## src/rtl/int_alu_pkg.sv

```systemverilog
// Shared definitions for the integer arithmetic blocks.
// Holds the state encoding of the sequential divider FSM.
package int_alu_pkg;

    typedef enum logic [1:0] {
        IDLE = 2'd0,
        CALC = 2'd1,
        DONE = 2'd2
    } div_state_e;

endpackage : int_alu_pkg

```

## src/rtl/int_divider_seq.sv

```systemverilog
// Sequential restoring integer divider, one quotient bit per clock.
// A start in IDLE or DONE latches the operands. A nonzero divisor runs WIDTH
// shift-subtract iterations in CALC, then writes the results on DONE entry.
// A zero divisor goes straight to DONE with quotient all-ones and
// remainder = dividend.
// Optional macro DIV_SIGNED_EN adds the signed_op port. The signs are
// stripped when the operands are accepted and restored on DONE entry, so
// signed and unsigned divisions take the same number of cycles.
module int_divider_seq
    import int_alu_pkg::*;
#(
    parameter int WIDTH = 8
) (
    input  logic             clk,
    input  logic             rst_n,
    input  logic             start,
    input  logic [WIDTH-1:0] dividend,
    input  logic [WIDTH-1:0] divisor,
`ifdef DIV_SIGNED_EN
    input  logic             signed_op,
`endif
    output logic             busy,
    output logic             done,
    output logic [WIDTH-1:0] quotient,
    output logic [WIDTH-1:0] remainder,
    output logic             div_by_zero
);

    localparam int               CW       = $clog2(WIDTH + 1);
    localparam logic [CW-1:0]    LAST_CNT = CW'(WIDTH);
    localparam logic [CW-1:0]    CNT_ONE  = CW'(1);
    localparam logic [WIDTH-1:0] ONE_W    = WIDTH'(1);

    div_state_e       state_q, state_d;
    logic [CW-1:0]    cnt_q, cnt_d;
    logic [WIDTH:0]   rem_q, rem_d;      // partial remainder, one guard bit
    logic [WIDTH-1:0] quo_q, quo_d;      // dividend shifts out, quotient shifts in
    logic [WIDTH-1:0] dvs_q, dvs_d;
    logic [WIDTH-1:0] quotient_q, quotient_d;
    logic [WIDTH-1:0] remainder_q, remainder_d;
    logic             dbz_q, dbz_d;

    logic [WIDTH+1:0] shifted;
    logic [WIDTH+1:0] diff;
    logic [WIDTH-1:0] dd_mag;
    logic [WIDTH-1:0] dv_mag;

`ifdef DIV_SIGNED_EN
    logic neg_quo_q, neg_quo_d;
    logic neg_rem_q, neg_rem_d;
    logic dd_neg, dv_neg;
`endif

    // Operand magnitudes presented to the array at acceptance time
    always_comb begin
`ifdef DIV_SIGNED_EN
        dd_neg = signed_op & dividend[WIDTH-1];
        dv_neg = signed_op & divisor[WIDTH-1];
        dd_mag = dd_neg ? (~dividend + ONE_W) : dividend;
        dv_mag = dv_neg ? (~divisor + ONE_W) : divisor;
`else
        dd_mag = dividend;
        dv_mag = divisor;
`endif
    end

    // Trial subtraction: bring down the next dividend bit and subtract the divisor
    assign shifted = {rem_q, quo_q[WIDTH-1]};
    assign diff    = shifted - {2'b00, dvs_q};

    // FSM and datapath next-state logic
    always_comb begin
        state_d     = state_q;
        cnt_d       = cnt_q;
        rem_d       = rem_q;
        quo_d       = quo_q;
        dvs_d       = dvs_q;
        quotient_d  = quotient_q;
        remainder_d = remainder_q;
        dbz_d       = dbz_q;
`ifdef DIV_SIGNED_EN
        neg_quo_d   = neg_quo_q;
        neg_rem_d   = neg_rem_q;
`endif
        case (state_q)
            CALC: begin
                if (cnt_q == LAST_CNT) begin
                    // All bits resolved; publish results with signs restored
                    state_d = DONE;
                    dbz_d   = 1'b0;
`ifdef DIV_SIGNED_EN
                    quotient_d  = neg_quo_q ? (~quo_q + ONE_W) : quo_q;
                    remainder_d = neg_rem_q ? (~rem_q[WIDTH-1:0] + ONE_W)
                                            : rem_q[WIDTH-1:0];
`else
                    quotient_d  = quo_q;
                    remainder_d = rem_q[WIDTH-1:0];
`endif
                end else begin
                    cnt_d = cnt_q + CNT_ONE;
                    if (!diff[WIDTH+1]) begin
                        rem_d = diff[WIDTH:0];
                        quo_d = {quo_q[WIDTH-2:0], 1'b1};
                    end else begin
                        rem_d = shifted[WIDTH:0];
                        quo_d = {quo_q[WIDTH-2:0], 1'b0};
                    end
                end
            end
            default: begin
                // IDLE and DONE both accept a new request
                if (start) begin
                    if (divisor == '0) begin
                        state_d     = DONE;
                        quotient_d  = '1;
                        remainder_d = dividend;
                        dbz_d       = 1'b1;
                    end else begin
                        state_d = CALC;
                        cnt_d   = '0;
                        rem_d   = '0;
                        quo_d   = dd_mag;
                        dvs_d   = dv_mag;
`ifdef DIV_SIGNED_EN
                        neg_quo_d = dd_neg ^ dv_neg;
                        neg_rem_d = dd_neg;
`endif
                    end
                end else if (state_q == DONE) begin
                    state_d = IDLE;
                end
            end
        endcase
    end

    // State registers; reset abandons any division in flight
    always_ff @(posedge clk or negedge rst_n) begin
        if (!rst_n) begin
            state_q     <= IDLE;
            cnt_q       <= '0;
            rem_q       <= '0;
            quo_q       <= '0;
            dvs_q       <= '0;
            quotient_q  <= '0;
            remainder_q <= '0;
            dbz_q       <= 1'b0;
`ifdef DIV_SIGNED_EN
            neg_quo_q   <= 1'b0;
            neg_rem_q   <= 1'b0;
`endif
        end else begin
            state_q     <= state_d;
            cnt_q       <= cnt_d;
            rem_q       <= rem_d;
            quo_q       <= quo_d;
            dvs_q       <= dvs_d;
            quotient_q  <= quotient_d;
            remainder_q <= remainder_d;
            dbz_q       <= dbz_d;
`ifdef DIV_SIGNED_EN
            neg_quo_q   <= neg_quo_d;
            neg_rem_q   <= neg_rem_d;
`endif
        end
    end

    assign busy        = (state_q == CALC);
    assign done        = (state_q == DONE);
    assign quotient    = quotient_q;
    assign remainder   = remainder_q;
    assign div_by_zero = dbz_q;

endmodule : int_divider_seq

```

## config.mk

```make
export PLATFORM = ihp-sg13g2
export DESIGN_NAME = int_divider_seq
export DESIGN_NICKNAME = d
export VERILOG_FILES = /design/src/rtl/int_alu_pkg.sv /design/src/rtl/int_divider_seq.sv
export SDC_FILE = /design/constraint.sdc
export NUM_CORES = 1
export LEC_CHECK = 0
export BUFFER_PORTS_ARGS = -buffer_cell sg13g2_buf_2
export CAP_MARGIN = 10
export CORE_MARGIN = 17
export CORE_UTILIZATION = 50
export CTS_BUF_LIST = sg13g2_buf_8
export CTS_CLUSTER_DIAMETER = 30
export DETAILED_ROUTE_END_ITERATION = 8
export PLACE_DENSITY_LB_ADDON = 0.2
export SETUP_SLACK_MARGIN = 0.02
export SLEW_MARGIN = 20
export SYNTH_ARGS = -nofsm -noshare
export SYNTH_HDL_FRONTEND = slang
export SYNTH_SLANG_ARGS = --single-unit
```

## constraint.sdc

```tcl
create_clock -name clk -period 1.5 [get_ports clk]
set_input_delay 0.075 -clock clk [delete_from_list [all_inputs] [get_ports clk]]
set_output_delay 0.075 -clock clk [all_outputs]
set_load 0.02 [all_outputs]
```

## ihp-sg13g2_excerpts/config.mk

```make
# From ihp-sg13g2/config.mk (excerpt)
# A value set with ?= is a default, which the design's own settings replace.
export DONT_USE_CELLS += \
sg13g2_lgcp_1 \
sg13g2_sighold \
sg13g2_slgcp_1 \
sg13g2_dfrbp_2
export MIN_ROUTING_LAYER    ?= Metal2
export MAX_ROUTING_LAYER    ?= Metal5
```

## ihp-sg13g2_excerpts/tech.lef

```lef
# From ihp-sg13g2/lef/sg13g2_tech.lef (excerpt)
LAYER Metal1
  TYPE ROUTING ;
  DIRECTION HORIZONTAL ;
  PITCH 0.42 ;
  WIDTH 0.16 ;
END Metal1
LAYER Metal2
  TYPE ROUTING ;
  DIRECTION VERTICAL ;
  PITCH 0.48 ;
  WIDTH 0.20 ;
END Metal2
LAYER Metal3
  TYPE ROUTING ;
  DIRECTION HORIZONTAL ;
  PITCH 0.42 ;
  WIDTH 0.20 ;
END Metal3
LAYER Metal4
  TYPE ROUTING ;
  DIRECTION VERTICAL ;
  PITCH 0.48 ;
  WIDTH 0.20 ;
END Metal4
LAYER Metal5
  TYPE ROUTING ;
  DIRECTION HORIZONTAL ;
  PITCH 0.42 ;
  WIDTH 0.20 ;
END Metal5
# From ihp-sg13g2/lef/sg13g2_stdcell.lef (excerpt)
SITE CoreSite
  CLASS CORE ;
  SIZE 0.48 BY 3.78 ;
END CoreSite
```

## ihp-sg13g2_excerpts/setRC.tcl

```tcl
# From ihp-sg13g2/setRC.tcl (excerpt)
# Resistance in kohm and capacitance in pF, per um of wire. Final timing uses extracted values instead.
set_layer_rc -layer Metal2 -resistance 2.53519E-03 -capacitance 1.69121E-04
set_layer_rc -layer Metal3 -resistance 1.54329E-03 -capacitance 1.82832E-04
set_layer_rc -layer Metal4 -resistance 6.31424E-04 -capacitance 1.66454E-04
set_layer_rc -layer Metal5 -resistance 6.84051E-04 -capacitance 8.57431E-05
set_wire_rc -signal -resistance 2.07259E-03 -capacitance 1.73072E-04
set_wire_rc -clock -resistance 2.48603E-03 -capacitance 1.44812E-04
```

## ihp-sg13g2_excerpts/cells.lib

```liberty
/* An excerpt, not the whole library; the values are those that the flow read. It holds, for a
   selection of cell families, the type with the most instances after synthesis (run 1). It also
   covers part of the worst setup path after synthesis (run 1). Some of that path's arcs have their
   delay table, in full. Of an arc's conditions, only those that set its delay on the path are kept.
   The other tables are samples, cut to their first index points. Everything else is left out. */
/* ihp-sg13g2/lib/sg13g2_stdcell_typ_1p20V_25C.lib */
library (sg13g2_stdcell_typ_1p20V_25C) {
  delay_model : table_lookup;
  capacitive_load_unit (1,pf);
  leakage_power_unit : "1pW";
  time_unit : "1ns";
  voltage_unit : "1V";
  input_threshold_pct_fall : 50;
  input_threshold_pct_rise : 50;
  nom_temperature : 25;
  nom_voltage : 1.2;
  output_threshold_pct_fall : 50;
  output_threshold_pct_rise : 50;
  slew_lower_threshold_pct_fall : 20;
  slew_lower_threshold_pct_rise : 20;
  slew_upper_threshold_pct_fall : 80;
  slew_upper_threshold_pct_rise : 80;
  operating_conditions (sg13g2_stdcell_typ_1p20V_25C) {
    process : 1;
    temperature : 25;
    voltage : 1.2;
  }
  lu_table_template (TIMING_DELAY_7x7ds1) {
    variable_1 : input_net_transition;
    variable_2 : total_output_net_capacitance;
  }
  power_lut_template (passive_POWER_7x1ds1) {
    variable_1 : input_transition_time;
  }
  cell (sg13g2_a21o_2) {
    area : 14.5152;
    pin (X) {
      direction : "output";
      function : "((A1*A2)+B1)";
      timing () {
        related_pin : "A2";
        timing_sense : positive_unate;
        timing_type : combinational;
        when : "!B1";
        cell_fall (TIMING_DELAY_7x7ds1) {
          index_1 ("0.0186, 0.0966, 0.174, 0.3294, 0.6408, 1.263, 2.5074");
          index_2 ("0.001, 0.0468, 0.078, 0.1296, 0.216, 0.36, 0.6");
          values ( \
            "0.125686, 0.20309, 0.240472, 0.299287, 0.395544, 0.555108, 0.820235", \
            "0.157745, 0.235208, 0.272843, 0.331811, 0.428148, 0.587693, 0.852965", \
            "0.181923, 0.260682, 0.298425, 0.357373, 0.453859, 0.613546, 0.879225", \
            "0.220643, 0.302597, 0.340748, 0.400041, 0.496714, 0.656309, 0.921652", \
            "0.276506, 0.365277, 0.404699, 0.464447, 0.561327, 0.721176, 0.986744", \
            "0.351383, 0.452572, 0.494407, 0.556506, 0.653205, 0.812405, 1.07823", \
            "0.454131, 0.574304, 0.621021, 0.686321, 0.785019, 0.94519, 1.20977" \
          );
        }
      }
    }
    pin (A1) {
      direction : "input";
      capacitance : 0.00289873;
      rise_capacitance : 0.00286464;
      fall_capacitance : 0.00293283;
    }
    pin (A2) {
      direction : "input";
      capacitance : 0.00289238;
      rise_capacitance : 0.00291945;
      fall_capacitance : 0.00286531;
    }
    pin (B1) {
      direction : "input";
      capacitance : 0.00274853;
      rise_capacitance : 0.00279527;
      fall_capacitance : 0.00270179;
    }
  }
  cell (sg13g2_a21oi_1) {
    area : 9.072;
    cell_leakage_power : 114.477;
    pin (Y) {
      direction : "output";
      function : "!((A1*A2)+B1)";
    }
    pin (A1) {
      direction : "input";
      capacitance : 0.00301392;
      rise_capacitance : 0.00298592;
      fall_capacitance : 0.00304192;
    }
    pin (A2) {
      direction : "input";
      capacitance : 0.00304949;
      rise_capacitance : 0.00309582;
      fall_capacitance : 0.00300316;
    }
    pin (B1) {
      direction : "input";
      capacitance : 0.00287829;
      rise_capacitance : 0.0029488;
      fall_capacitance : 0.00280779;
    }
  }
  cell (sg13g2_dfrbpq_1) {
    area : 48.9888;
    cell_leakage_power : 510.516;
    pin (Q) {
      direction : "output";
      function : "IQ";
      timing () {
        related_pin : "CLK";
        timing_sense : non_unate;
        timing_type : rising_edge;
        cell_rise (TIMING_DELAY_7x7ds1) {
          index_1 ("0.0186, 0.0966, 0.174, 0.3294, 0.6408, 1.263, 2.5074");
          index_2 ("0.001, 0.0234, 0.039, 0.0648, 0.108, 0.18, 0.3");
          values ( \
            "0.156312, 0.221556, 0.264872, 0.336742, 0.456284, 0.655461, 0.98727", \
            "0.193883, 0.259702, 0.303134, 0.374646, 0.494267, 0.693571, 1.02603", \
            "0.219552, 0.28525, 0.328671, 0.400172, 0.519756, 0.718981, 1.05283", \
            "0.258003, 0.323679, 0.367198, 0.438686, 0.558207, 0.75734, 1.0894", \
            "0.313349, 0.378983, 0.422406, 0.494019, 0.613563, 0.812697, 1.14462", \
            "0.389671, 0.455303, 0.498808, 0.570266, 0.689911, 0.889149, 1.22102", \
            "0.492522, 0.55849, 0.601935, 0.673454, 0.793027, 0.992345, 1.32417" \
          );
        }
      }
    }
    pin (CLK) {
      direction : "input";
      capacitance : 0.00276968;
      rise_capacitance : 0.00296935;
      fall_capacitance : 0.00253673;
      internal_power () {
        rise_power (passive_POWER_7x1ds1) {
          index_1 ("0.0186, 0.0966, 0.174");
          values ( \
            "0.0110468, 0.0106605, 0.0106869" \
          );
        }
      }
    }
    pin (D) {
      direction : "input";
      capacitance : 0.00141962;
      rise_capacitance : 0.00140953;
      fall_capacitance : 0.00142972;
    }
    pin (RESET_B) {
      direction : "input";
      capacitance : 0.00508666;
      rise_capacitance : 0.00509659;
      fall_capacitance : 0.00507838;
    }
    ff (IQ,IQN) {
      clear : "RESET_B'";
      clocked_on : "CLK";
      next_state : "D";
    }
  }
  cell (sg13g2_nand4_1) {
    area : 10.8864;
    pin (Y) {
      direction : "output";
      function : "!(A*B*C*D)";
      timing () {
        related_pin : "A";
        timing_sense : negative_unate;
        timing_type : combinational;
        cell_fall (TIMING_DELAY_7x7ds1) {
          index_1 ("0.0186, 0.0966, 0.174, 0.3294, 0.6408, 1.263, 2.5074");
          index_2 ("0.001, 0.0234, 0.039, 0.0648, 0.108, 0.18, 0.3");
          values ( \
            "0.0571422, 0.23621, 0.358715, 0.560983, 0.899797, 1.46363, 2.40448", \
            "0.0832838, 0.269501, 0.392465, 0.595222, 0.934148, 1.49842, 2.43911", \
            "0.101703, 0.302745, 0.426483, 0.629321, 0.968394, 1.53301, 2.47339", \
            "0.128065, 0.362824, 0.492718, 0.69756, 1.03638, 1.60097, 2.54196", \
            "0.166688, 0.458366, 0.607765, 0.829731, 1.17673, 1.74079, 2.68016", \
            "0.222943, 0.598115, 0.783269, 1.04512, 1.43144, 2.02012, 2.9652", \
            "0.306275, 0.798252, 1.03454, 1.36326, 1.83016, 2.50546, 3.51282" \
          );
        }
      }
    }
    pin (A) {
      direction : "input";
      capacitance : 0.00287103;
      rise_capacitance : 0.00290247;
      fall_capacitance : 0.00283958;
    }
    pin (B) {
      direction : "input";
      capacitance : 0.00301034;
      rise_capacitance : 0.00310698;
      fall_capacitance : 0.00291369;
    }
    pin (C) {
      direction : "input";
      capacitance : 0.00302907;
      rise_capacitance : 0.00313842;
      fall_capacitance : 0.00291972;
    }
    pin (D) {
      direction : "input";
      capacitance : 0.00299934;
      rise_capacitance : 0.00312127;
      fall_capacitance : 0.00287742;
    }
  }
  cell (sg13g2_o21ai_1) {
    area : 9.072;
    cell_leakage_power : 126.64;
    pin (Y) {
      direction : "output";
      function : "!((A1+A2)*B1)";
    }
    pin (A1) {
      direction : "input";
      capacitance : 0.00337155;
      rise_capacitance : 0.00346418;
      fall_capacitance : 0.00327892;
    }
    pin (A2) {
      direction : "input";
      capacitance : 0.0033406;
      rise_capacitance : 0.00352754;
      fall_capacitance : 0.00315366;
    }
    pin (B1) {
      direction : "input";
      capacitance : 0.00320963;
      rise_capacitance : 0.00329962;
      fall_capacitance : 0.00311964;
    }
  }
}
```

# == The excerpt's cells in the synthesized netlist (run 1) ==
# synth_cells_by_type
lib_cell,count,area_um2
dfrbpq_1,48,2351.5
a21oi_1,41,372.0
o21ai_1,39,353.8
nand4_1,10,108.9
a21o_2,2,29.0
other types (27),222,2245.9
total,362,5461.0

# == Cell delays on the worst setup path before layout (run 1) ==
# No wires, ideal clock.
# synth_launch
path_type,register to register
launch_clk_at_ns,0.0000
# synth_path_arcs
lib_cell,arc,edges,input_slew_ns,output_load_pF,cell_delay_ns,out_arrival_ns
dfrbpq_1,CLK->Q,rise->rise,0.0000,0.0226,0.2102,0.2102
nor2b_2,A->Y,rise->fall,0.1001,0.0230,0.0802,0.2904
a21o_2,A2->X,fall->fall,0.0577,0.0206,0.1748,0.4652
a21oi_2,A1->Y,fall->rise,0.0568,0.0235,0.1233,0.5885
a21oi_2,A1->Y,rise->fall,0.1299,0.0082,0.0899,0.6785
or4_1,B->X,fall->fall,0.0617,0.0084,0.2248,0.9033
buf_8,A->X,fall->fall,0.0594,0.0318,0.0934,0.9967
buf_16,A->X,fall->fall,0.0287,0.0416,0.0752,1.0719
mux2_1,S->X,fall->rise,0.0241,0.0029,0.1238,1.1956
nand4_1,A->Y,rise->fall,0.0337,0.0014,0.0656,1.2613
# synth_path_end
arrival_ns,1.2613
required_ns,1.3684
path_slack_ns,0.1071

==> impl_metrics.py, run 1 <==
metrics = {
    "place": {
        "hpwl_um": 8670,
        "gp_routability_congestion": 0.473,
        "io_buffers": 37,
    },
    "floorplanning": {
        "dieArea_sq_mm": 0.0192,
        "well_tap_count": 0,
        "io_pins": 38,
        "initial_utilization_pct": 51.4,
        "coreArea_sq_mm": 0.0106,
        "rows": 27,
        "fp.dieH_um": 139,
        "die_x_um": 139,
    },
    "finish": {
        "fin_util_pct": 59.7,
        "diodes": 0,
        "drive_above_1_share_pct": 17.0,
        "syn2layout_area_growth_pct": 16.2,
        "nNetsFinal": 473,
    },
    "worst_setup_path": {
        "end_kind": "flip-flop",
        "crit_fanout": 3,
        "required_ns": 1.56,
        "rrSetupSlack_ns": 0.09,
        "start_kind": "flip-flop",
        "worstSetupPathType": "reg2reg",
        "rr_worst_depth": 8,
        "r2r-end": "rem_q[7]",
        "cp.arrival_ns": 1.46,
        "reg2reg_from": "quo_q[7]",
    },
    "clocking": {
        "cts_root_buffer": "buf_8",
        "cts_made_buffers": 9,
        "cts_hold_buf": 0,
        "clk_path_buf_depth": 2,
        "cts_tree": "built",
        "clk_pin_slew_worst_paths_ns": 0.03,
        "clkLatencyLatePin_ns": 0.18,
        "clock_sinks": 48,
        "htreeDepth": 3,
    },
    "run_status": {
        "status": "finished clean",
    },
    "sta": {
        "relSlewSlack_pct": 89.5,
        "timing.final.crit_share_pct": 93.9,
        "fmax_mhz": 710,
        "drv_fanout": 0,
        "rsz0062_at_grt": "false",
        "hold_viol": 0,
        "fin_tns_setup_ns": 0,
        "setup_viol": 0,
        "tightest_slew_ns": 0.264,
        "fin_skew_ns": 0.00545,
        "slew_violations": 0,
        "period_needed_ns": 1.41,
    },
    "drt": {
        "final_antenna_net_count": 0,
        "drcViolationCount": 0,
        "vias": 2923,
        "first_iter_violations": 246,
        "wl_per_cell_um": 24.6,
        "dr.pass1.iters": 4,
        "viasPerCell": 6.47,
        "routed_wl_um": 11100,
    },
    "synthesis": {
        "synth_warnings": 1,
        "synth_fp_nets": 381,
        "ys_seq_area_share_pct": 43.1,
        "synth-seq-cells": 48,
        "yosysUniqueCellTypes": 32,
        "synth_area_per_cell_sq_um": 15.1,
        "postSynthCellCount": 362,
        "synth_area_sq_mm": 0.00546,
    },
    "global_routing": {
        "grt_pass1_wl_um": 18300,
        "grt_max_degree": 9,
        "grt_pass1_vias": 2832,
        "grtUsageTotal_pct": 8.30,
        "antenna_found_initial": 0,
        "overflow": 0,
    },
    "worst_hold_path": {
        "hold_path_class": "in2reg",
        "hold_end": "dvs_q[5]",
        "holdPathStages": 2,
        "min_from": "divisor[5]",
    },
    "run": {
        "cap_violations": 0,
    },
    "power": {
        "leakage_nw": 301,
        "ir_drop_uv": 9350,
        "power.density_mw_per_mm2": 1080,
    },
}
kinds of logic after synthesis:
group | share of synthesized area [%]
AOI/OAI and AO/OA | 18.7
xor gates and xnor gates | 1.33
buffers and inverters | 7.11
DFF | 43.1
muxes | 5.65
and+or+nand+nor | 24.1
metrics by stage:
stage                     instances  power (mW)  hold slack, ns  worst slack [ns]  area, sq um
after CTS                       446        6.74          0.0855            0.0439         6260
after detailed placement        435        5.97           0.280           0.00927         6030
final                           452        6.86           0.101            0.0916         6350
after global routing            452        7.35          0.0770            0.0129         6350
after global placement          434        5.89           0.275            0.0746         6030
after floorplan                 362        5.03           0.172             0.107         5460
worst max path at each step:
stage               slack (ns)       end      from
floorplan                 0.11  rem_q[5]  quo_q[7]
global placement          0.07  rem_q[7]  dvs_q[0]
detailed placement       0.009  rem_q[7]  dvs_q[0]
CTS                       0.04  rem_q[7]  quo_q[7]
global route              0.01  rem_q[7]  quo_q[7]
finish                    0.09  rem_q[7]  quo_q[7]
timing repair:
| item | in CTS | in global routing |
|---|---|---|
| endpoints found under the setup margin | 1 | 7 |
| setup buffers | 2 | 6 |
| gates resized for setup | 0 | 13 |
| cloned | 0 | 0 |
| pin swaps | 1 | 9 |
cell usage in the layout, fill, tap and decap left out, types with 2 or more instances in the layout:
cell type,netlist,routed
a21oi_2,3,4
nand2b_1,8,7
a22oi_1,8,8
a21oi_1,41,40
buf_2,0,46
or2_1,2,2
dfrbpq_2,0,4
dfrbpq_1,48,44
buf_1,20,57
nand4_1,10,10
nor4_1,9,9
buf_8,1,11
nand3b_1,5,5
and2_1,15,15
or4_1,3,3
nor2b_2,1,2
inv_1,20,20
a21o_2,2,2
nand2_1,20,20
a221oi_1,6,6
xnor2_1,5,5
nor3_2,0,2
buf_4,4,2
a21o_1,4,4
nor2_1,21,21
nor3_1,12,10
o21ai_1,39,39
nor2b_1,8,7
nand3_1,22,22
mux2_1,17,16
and3_1,3,3
or3_1,2,2
layer usage:
layer	track usage [%]	vias up	wire (um)
Metal4	0	0	380
Metal5	0	-	0
Metal2	22.0	1334	5960
Metal1	-	1513	-
Metal3	12.4	76	4780
state kept, by name (all words and copies together), names as in the netlist:
signal       cells
rem_q            9
quo_q            8
div_by_zero      1
quotient         8
cnt_q            4
dvs_q            8
state_q          2
remainder        8
critical path, stage by stage, from the launching register on:
cell and delay, ns:
dfrbpq_2 0.19, nand2b_1 0.11, a221oi_1 0.21, buf_2 0.13, a21o_1 0.13, o21ai_1 0.09, a221oi_1 0.23, a21oi_1 0.10
nand2b_1 0.09
cells in the mapped netlist:
cell type / n / area share [%]
nor4_2: 1 / 0.40
and2_1: 15 / 2.5
nor4_1: 9 / 1.8
or4_1: 3 / 0.80
nor2_1: 21 / 2.8
a21o_2: 2 / 0.53
nand2_1: 20 / 2.7
a22oi_1: 8 / 1.6
inv_1: 20 / 2.0
buf_4: 4 / 1.1
nor2b_1: 8 / 1.3
or3_1: 2 / 0.47
mux2_1: 17 / 5.6
a21oi_1: 41 / 6.8
nand4_1: 10 / 2.0
or2_1: 2 / 0.33
nand2b_1: 8 / 1.3
and3_1: 3 / 0.70
dfrbpq_1: 48 / 43
nand3_1: 22 / 3.7
nor2b_2: 1 / 0.23
buf_8: 1 / 0.43
nor3_1: 12 / 2.0
a221oi_1: 6 / 1.6
o21ai_1: 39 / 6.5
nand3b_1: 5 / 1.2
inv_2: 1 / 0.13
a21o_1: 4 / 0.93
buf_1: 20 / 2.7
xnor2_1: 5 / 1.3
a21oi_2: 3 / 0.80
buf_16: 1 / 0.83
power breakdown:
| part | internal [mW] | switching [mW] |
|---|---|---|
| logic | 1.34 | 1.89 |
| clock network | 0.441 | 0.309 |
| registers | 2.58 | 0.287 |
final cells by class:
cell class | instances | area [sq um]
flip-flops and latches | 48 | 2360
multi-input cells | 267 | 2750
fillers | 586 | 4280
clock buffers | 9 | 212
inverters | 21 | 116
repair buffers | 107 | 907
(Power assumes the default switching activity.)
==> run 2, diff against run 1 <==
CORE_UTILIZATION = 60   (was 50)
==> run 2 against run 1 <==
Net effect: the run now ends with setup timing unresolved; clock skew shrank 0.00071 ns; utilization is 15 points higher; first-iteration DRC count rose by 19%; highest routed layer is now Metal5; critical path depth is 1 higher; sequential power about the same; non-clock buffer count is 12 higher; cell count rose by 2.7%; largest power group unchanged; critical endpoint is now rem_q[4]; critical path type unchanged; hold slack lost 0.0013 ns; wire length up 7.1%; combinational power increased by 8.7%; setup slack worse by 0.099 ns; clock-buffer cell count unchanged.
==> impl_metrics.py, run 2 (synthesized netlist as in run 1, its figures left out) <==
metrics = {
    "worst_setup_path": {
        "end_kind": "flip-flop",
        "path_delay_family": "simple AND/OR/NAND/NOR gates",
        "start_kind": "flip-flop",
        "slowest_stage": "or4_1",
        "max_stage_delay_ns": 0.25,
        "cp_common_cell": "buf_1",
        "worstSetupPathType": "reg2reg",
        "path_cells": "buf_1 -> nor2b_2 -> o21ai_1 -> a21o_2 -> a21oi_2 -> or4_1 -> buf_1 -> mux2_1 -> nand4_1",
        "required_ns": 1.54,
        "cp_num_buf_inv": 2,
        "crit_fanout": 5,
        "cp.arrival_ns": 1.55,
    },
    "power": {
        "leakage_nw": 173,
        "ir_drop_uv": 8910,
        "power.density_mw_per_mm2": 1100,
        "power_mw": 7.13,
    },
    "sta": {
        "timing.final.crit_share_pct": 100,
        "slew_violations": 0,
        "tightest_slew_ns": 0.341,
        "fin_skew_ns": 0.00473,
        "period_needed_ns": 1.51,
        "relSlewSlack_pct": 86.4,
        "fmax_mhz": 663,
        "hold_viol": 0,
        "drv_fanout": 0,
        "setup_viol": 1,
        "setup_ws_ns": -0.00728,
        "rsz0062_at_grt": "true",
        "fin_tns_setup_ns": -0.00728,
    },
    "clocking": {
        "cts_hold_buf": 0,
        "cts_made_buffers": 9,
        "clk_pin_slew_worst_paths_ns": 0.03,
        "cts_root_buffer": "buf_8",
        "clkLatencyLatePin_ns": 0.18,
        "cts_tree": "built",
        "clk_path_buf_depth": 2,
        "clock_sinks": 48,
        "htreeDepth": 3,
    },
    "drt": {
        "wl_per_cell_um": 25.7,
        "routed_wl_um": 11900,
        "vias": 3062,
        "dr.pass1.iters": 4,
        "viasPerCell": 6.60,
        "final_antenna_net_count": 0,
        "first_iter_violations": 293,
        "drcViolationCount": 0,
    },
    "global_routing": {
        "top_usage_layer": "Metal2",
        "antenna_found_initial": 0,
        "grt_pass1_vias": 2990,
        "overflow": 0,
        "metal3_usage_pct": 16.4,
        "grt_pass1_wl_um": 18600,
        "gr-usage-metal4_pct": 0.200,
        "grt_max_degree": 9,
        "grtUsageTotal_pct": 9.99,
        "grtUsagemetal2_pct": 24.3,
    },
    "floorplanning": {
        "io_pins": 38,
        "well_tap_count": 0,
        "dieArea_sq_mm": 0.0167,
        "die_x_um": 129,
        "coreArea_sq_mm": 0.00862,
        "rows": 24,
        "fp.dieH_um": 129,
        "initial_utilization_pct": 63.3,
    },
    "place": {
        "gp_routability_congestion": 0.505,
        "hpwl_um": 9170,
        "io_buffers": 37,
    },
    "finish": {
        "nNetsFinal": 485,
        "final_cell_mix": "67 x buf_1, 47 x buf_2, 45 x dfrbpq_1",
        "drive_above_1_share_pct": 16.4,
        "largest_reg_flops": 9,
        "syn2layout_area_growth_pct": 18.6,
        "diodes": 0,
        "final_common_cell": "buf_1",
        "regMostFlops": "rem_q",
    },
    "run": {
        "cap_violations": 0,
    },
    "run_status": {
        "violations": "setup timing",
        "status": "finished with violations",
    },
    "worst_hold_path": {
        "hold_path_class": "in2reg",
    },
}
-- run 2: worst paths after layout --
path / startpoint / endpoint / slack (ns) / cells after the start
worst max register to register: quo_q[7] / rem_q[4] / -0.007 / 9
worst min-delay path: divisor[5] / dvs_q[5] / 0.1 / 2
worst max-delay path: quo_q[7] / rem_q[4] / -0.007 / 9
max in group asynchronous: rst_n / rem_q[7] / 0.85 / 3
worst min register to register: cnt_q[3] / cnt_q[3] / 0.29 / 2
min in group asynchronous: rst_n / quotient[7] / 0.14 / 1
-- run 2: report_power, final --
group / internal, mW / switching, mW
logic: 1.48 / 2.02
clock network: 0.441 / 0.316
registers: 2.58 / 0.289
-- run 2: layer usage --
metal   vias up  routed length [um]
Metal4        2                 645
Metal3      129                5370
Metal5        -                   4
Metal2     1397                5890
Metal1     1534                   -
-- run 2: layout make-up --
cell class                      instances  area [sq um]
Multi-Input combinational cell        267          2740
Sequential cell                        48          2360
Fill cell                             403          2140
Timing Repair Buffer                  119          1050
Clock buffer                            9           212
Inverter                               21           118
-- run 2: timing repair --
item | in CTS | in global routing
resized for setup | 1 | 9
setup endpoints to repair | 4 | 10
setup buffers | 6 | 10
pin swaps | 6 | 12
-- run 2: stage by stage --
| step | hold slack, ns | utilization [%] | area [sq um] | std cells | setup WS (ns) |
|---|---|---|---|---|---|
| 6_report | 0.0992 | 75.1 | 6480 | 464 | -0.00728 |
| 4_1_cts | 0.0936 | 73.6 | 6350 | 454 | 0.0248 |
| 3_5_place_dp | 0.279 | 70.5 | 6080 | 439 | -0.0210 |
| 3_3_place_gp | 0.275 | 70.5 | 6080 | 439 | -0.0375 |
| 5_1_grt | 0.0970 | 75.1 | 6480 | 464 | -0.116 |
| 2_1_floorplan | 0.172 | - | 5460 | 362 | 0.107 |
==> run 3, diff against run 2 <==
--- a/config.mk
+++ b/config.mk
@@ -9,5 +9,5 @@
 export CAP_MARGIN = 10
 export CORE_MARGIN = 17
-export CORE_UTILIZATION = 60
+export CORE_UTILIZATION = 54
 export CTS_BUF_LIST = sg13g2_buf_8
 export CTS_CLUSTER_DIAMETER = 30
==> constraint.sdc (replaced) <==
create_clock -name clk -period 1.34 [get_ports clk]
set_input_delay 0.268 -clock clk [delete_from_list [all_inputs] [get_ports clk]]
set_output_delay 0.268 -clock clk [all_outputs]
set_load 0.02 [all_outputs]
==> run 3 against run 2 <==
Net effect: the run still ends with setup timing unresolved; flip-flop and latch count stayed put; critical path depth rose by 1; non-clock buffer count increased by 12; global-route usage decreased by 0.90 points; first-iteration DRC count fell by 7.2%; hold slack better by 0.19 ns; critical path type unchanged; critical endpoint is now rem_q[5]; largest cell class unchanged.
==> impl_metrics.py, run 3 (synthesized netlist as in run 1, its figures left out) <==
metrics = {
    "run_status": {
        "status": "finished with violations",
        "violations": "setup timing",
    },
    "clocking": {
        "cts_root_buffer": "buf_8",
        "htreeDepth": 3,
        "cts_tree": "built",
        "clock_sinks": 48,
        "clkLatencyLatePin_ns": 0.18,
        "cts_made_buffers": 9,
        "clk_path_buf_depth": 2,
        "clk_pin_slew_worst_paths_ns": 0.03,
    },
    "sta": {
        "hold_viol": 0,
        "fmax_mhz": 686,
        "period_needed_ns": 1.46,
        "tightest_slew_ns": 0.254,
        "setup_viol": 10,
        "fin_tns_setup_ns": -0.748,
        "holdWs_ns": 0.291,
        "timing.final.crit_share_pct": 109,
        "setup_ws_ns": -0.118,
        "slew_violations": 0,
        "fin_skew_ns": 0.00725,
        "rsz0062_at_grt": "true",
        "drv_fanout": 0,
        "relSlewSlack_pct": 89.9,
    },
    "worst_hold_path": {
        "holdPathStages": 2,
        "hold_path_class": "in2reg",
    },
    "power": {
        "swShare_pct": 36.5,
        "power_mw": 8.22,
        "p_sw_mw": 3.00,
        "intPower_mw": 5.21,
        "clockPowerShare_pct": 10.7,
        "combPwrFrac_pct": 50.4,
        "ir_drop_uv": 13500,
        "leakage_nw": 234,
        "power.density_mw_per_mm2": 1220,
        "seq_power_share_pct": 38.8,
    },
    "floorplanning": {
        "die_x_um": 135,
        "well_tap_count": 0,
        "initial_utilization_pct": 55.7,
        "fp.dieH_um": 135,
        "dieArea_sq_mm": 0.0181,
        "rows": 26,
        "io_pins": 38,
        "coreArea_sq_mm": 0.00981,
    },
    "place": {
        "placedCellCount": 461,
        "gp_routability_congestion": 0.473,
        "hpwl_um": 9180,
        "post-place-ws_ns": -0.0708,
        "io_buffers": 37,
        "dpl_cell_area_sq_mm": 0.00633,
    },
    "finish": {
        "final_cell_mix": "67 x buf_1, 54 x buf_2, 44 x dfrbpq_1",
        "finalNonFillerCells": 482,
        "final_area_sq_mm": 0.00672,
        "final_common_cell": "buf_1",
        "regArea_sq_mm": 0.00236,
        "drive_above_1_share_pct": 19.5,
        "nNetsFinal": 497,
        "syn2layout_area_growth_pct": 23.1,
        "largest_reg_flops": 9,
        "multi_input_comb_area_sq_mm": 0.00278,
        "fin_util_pct": 68.5,
        "regMostFlops": "rem_q",
        "n_fill_cell": 496,
        "diodes": 0,
    },
    "worst_setup_path": {
        "cp.arrival_ns": 1.49,
        "reg2reg_from": "quo_q[7]",
        "r2r-end": "rem_q[5]",
        "cp-startpoint": "quo_q[7]",
        "start_kind": "flip-flop",
        "required_ns": 1.38,
        "end_kind": "flip-flop",
        "worstSetupPathType": "reg2reg",
        "crit_fanout": 6,
        "rr_worst_depth": 10,
        "endpoint": "rem_q[5]",
        "rrSetupSlack_ns": -0.12,
    },
    "global_routing": {
        "grt_pass1_vias": 3063,
        "grt_pass1_wl_um": 18500,
        "grtUsageTotal_pct": 9.10,
        "overflow": 0,
        "antenna_found_initial": 0,
        "grt_max_degree": 9,
    },
    "drt": {
        "metal3_length_um": 5140,
        "routed_wl_um": 11900,
        "wl_metal4_um": 710,
        "wl_per_cell_um": 24.8,
        "vias": 3073,
        "metal2Wirelength_um": 6080,
        "final_antenna_net_count": 0,
        "viasPerCell": 6.38,
        "drcViolationCount": 0,
        "dr.pass1.iters": 4,
        "first_iter_violations": 272,
    },
    "run": {
        "cap_violations": 0,
    },
}
-- run 3: critical path, stage by stage, from the launching register on --
cell      delay, ns
dfrbpq_2       0.20
buf_8          0.07
nor2b_2        0.04
buf_1          0.08
a21oi_2        0.10
a21o_2         0.15
a21oi_2        0.07
or4_1          0.27
buf_8          0.11
mux2_1         0.13
nand4_1        0.11
-- run 3: worst min path at each step --
| stage | startpoint | to | slack (ns) |
|---|---|---|---|
| 6_report | divisor[5] | dvs_q[5] | 0.29 |
| 5_1_grt | divisor[5] | dvs_q[5] | 0.28 |
| 4_1_cts | divisor[5] | dvs_q[5] | 0.28 |
| 3_5_place_dp | quotient[0] | quotient[0] | 0.29 |
| 3_3_place_gp | cnt_q[3] | cnt_q[3] | 0.28 |
| 2_1_floorplan | cnt_q[3] | cnt_q[3] | 0.27 |
-- run 3: layer usage --
layer | track usage (%) | vias up | part of all wire [%]
Metal1 | - | 1569 | -
Metal2 | 22.7 | 1377 | 51
Metal4 | 0.782 | 4 | 5.9
Metal3 | 14.0 | 123 | 43
Metal5 | 0 | - | 0.11
-- run 3: timing repair --
item                       CTS  global route
gates cloned                 0             0
gates resized for setup      6            12
pin swaps                    7            14
setup endpoints to repair    9            11
setup buffers                2             6
hold buffers                 0             0
-- run 3: power groups by stage --
| stage | Sequential [mW] | Combinational [mW] | Clock, mW |
|---|---|---|---|
| 3_5_place_dp | 3.19 | 3.86 | 0 |
| 6_report | 3.19 | 4.14 | 0.883 |
| 2_1_floorplan | 3.29 | 2.38 | 0 |
| 3_3_place_gp | 3.17 | 3.76 | 0 |
| 4_1_cts | 3.18 | 3.96 | 0.901 |
| 5_1_grt | 3.26 | 4.55 | 0.965 |
-- run 3: area by class of cell --
class                      instances  area share [%]
clock buffer                       9            3.16
clock inverter                     6           0.486
inverter                          21            1.89
multi-input combinational        267            41.3
sequential                        48            35.1
timing repair buffer             131            18.0
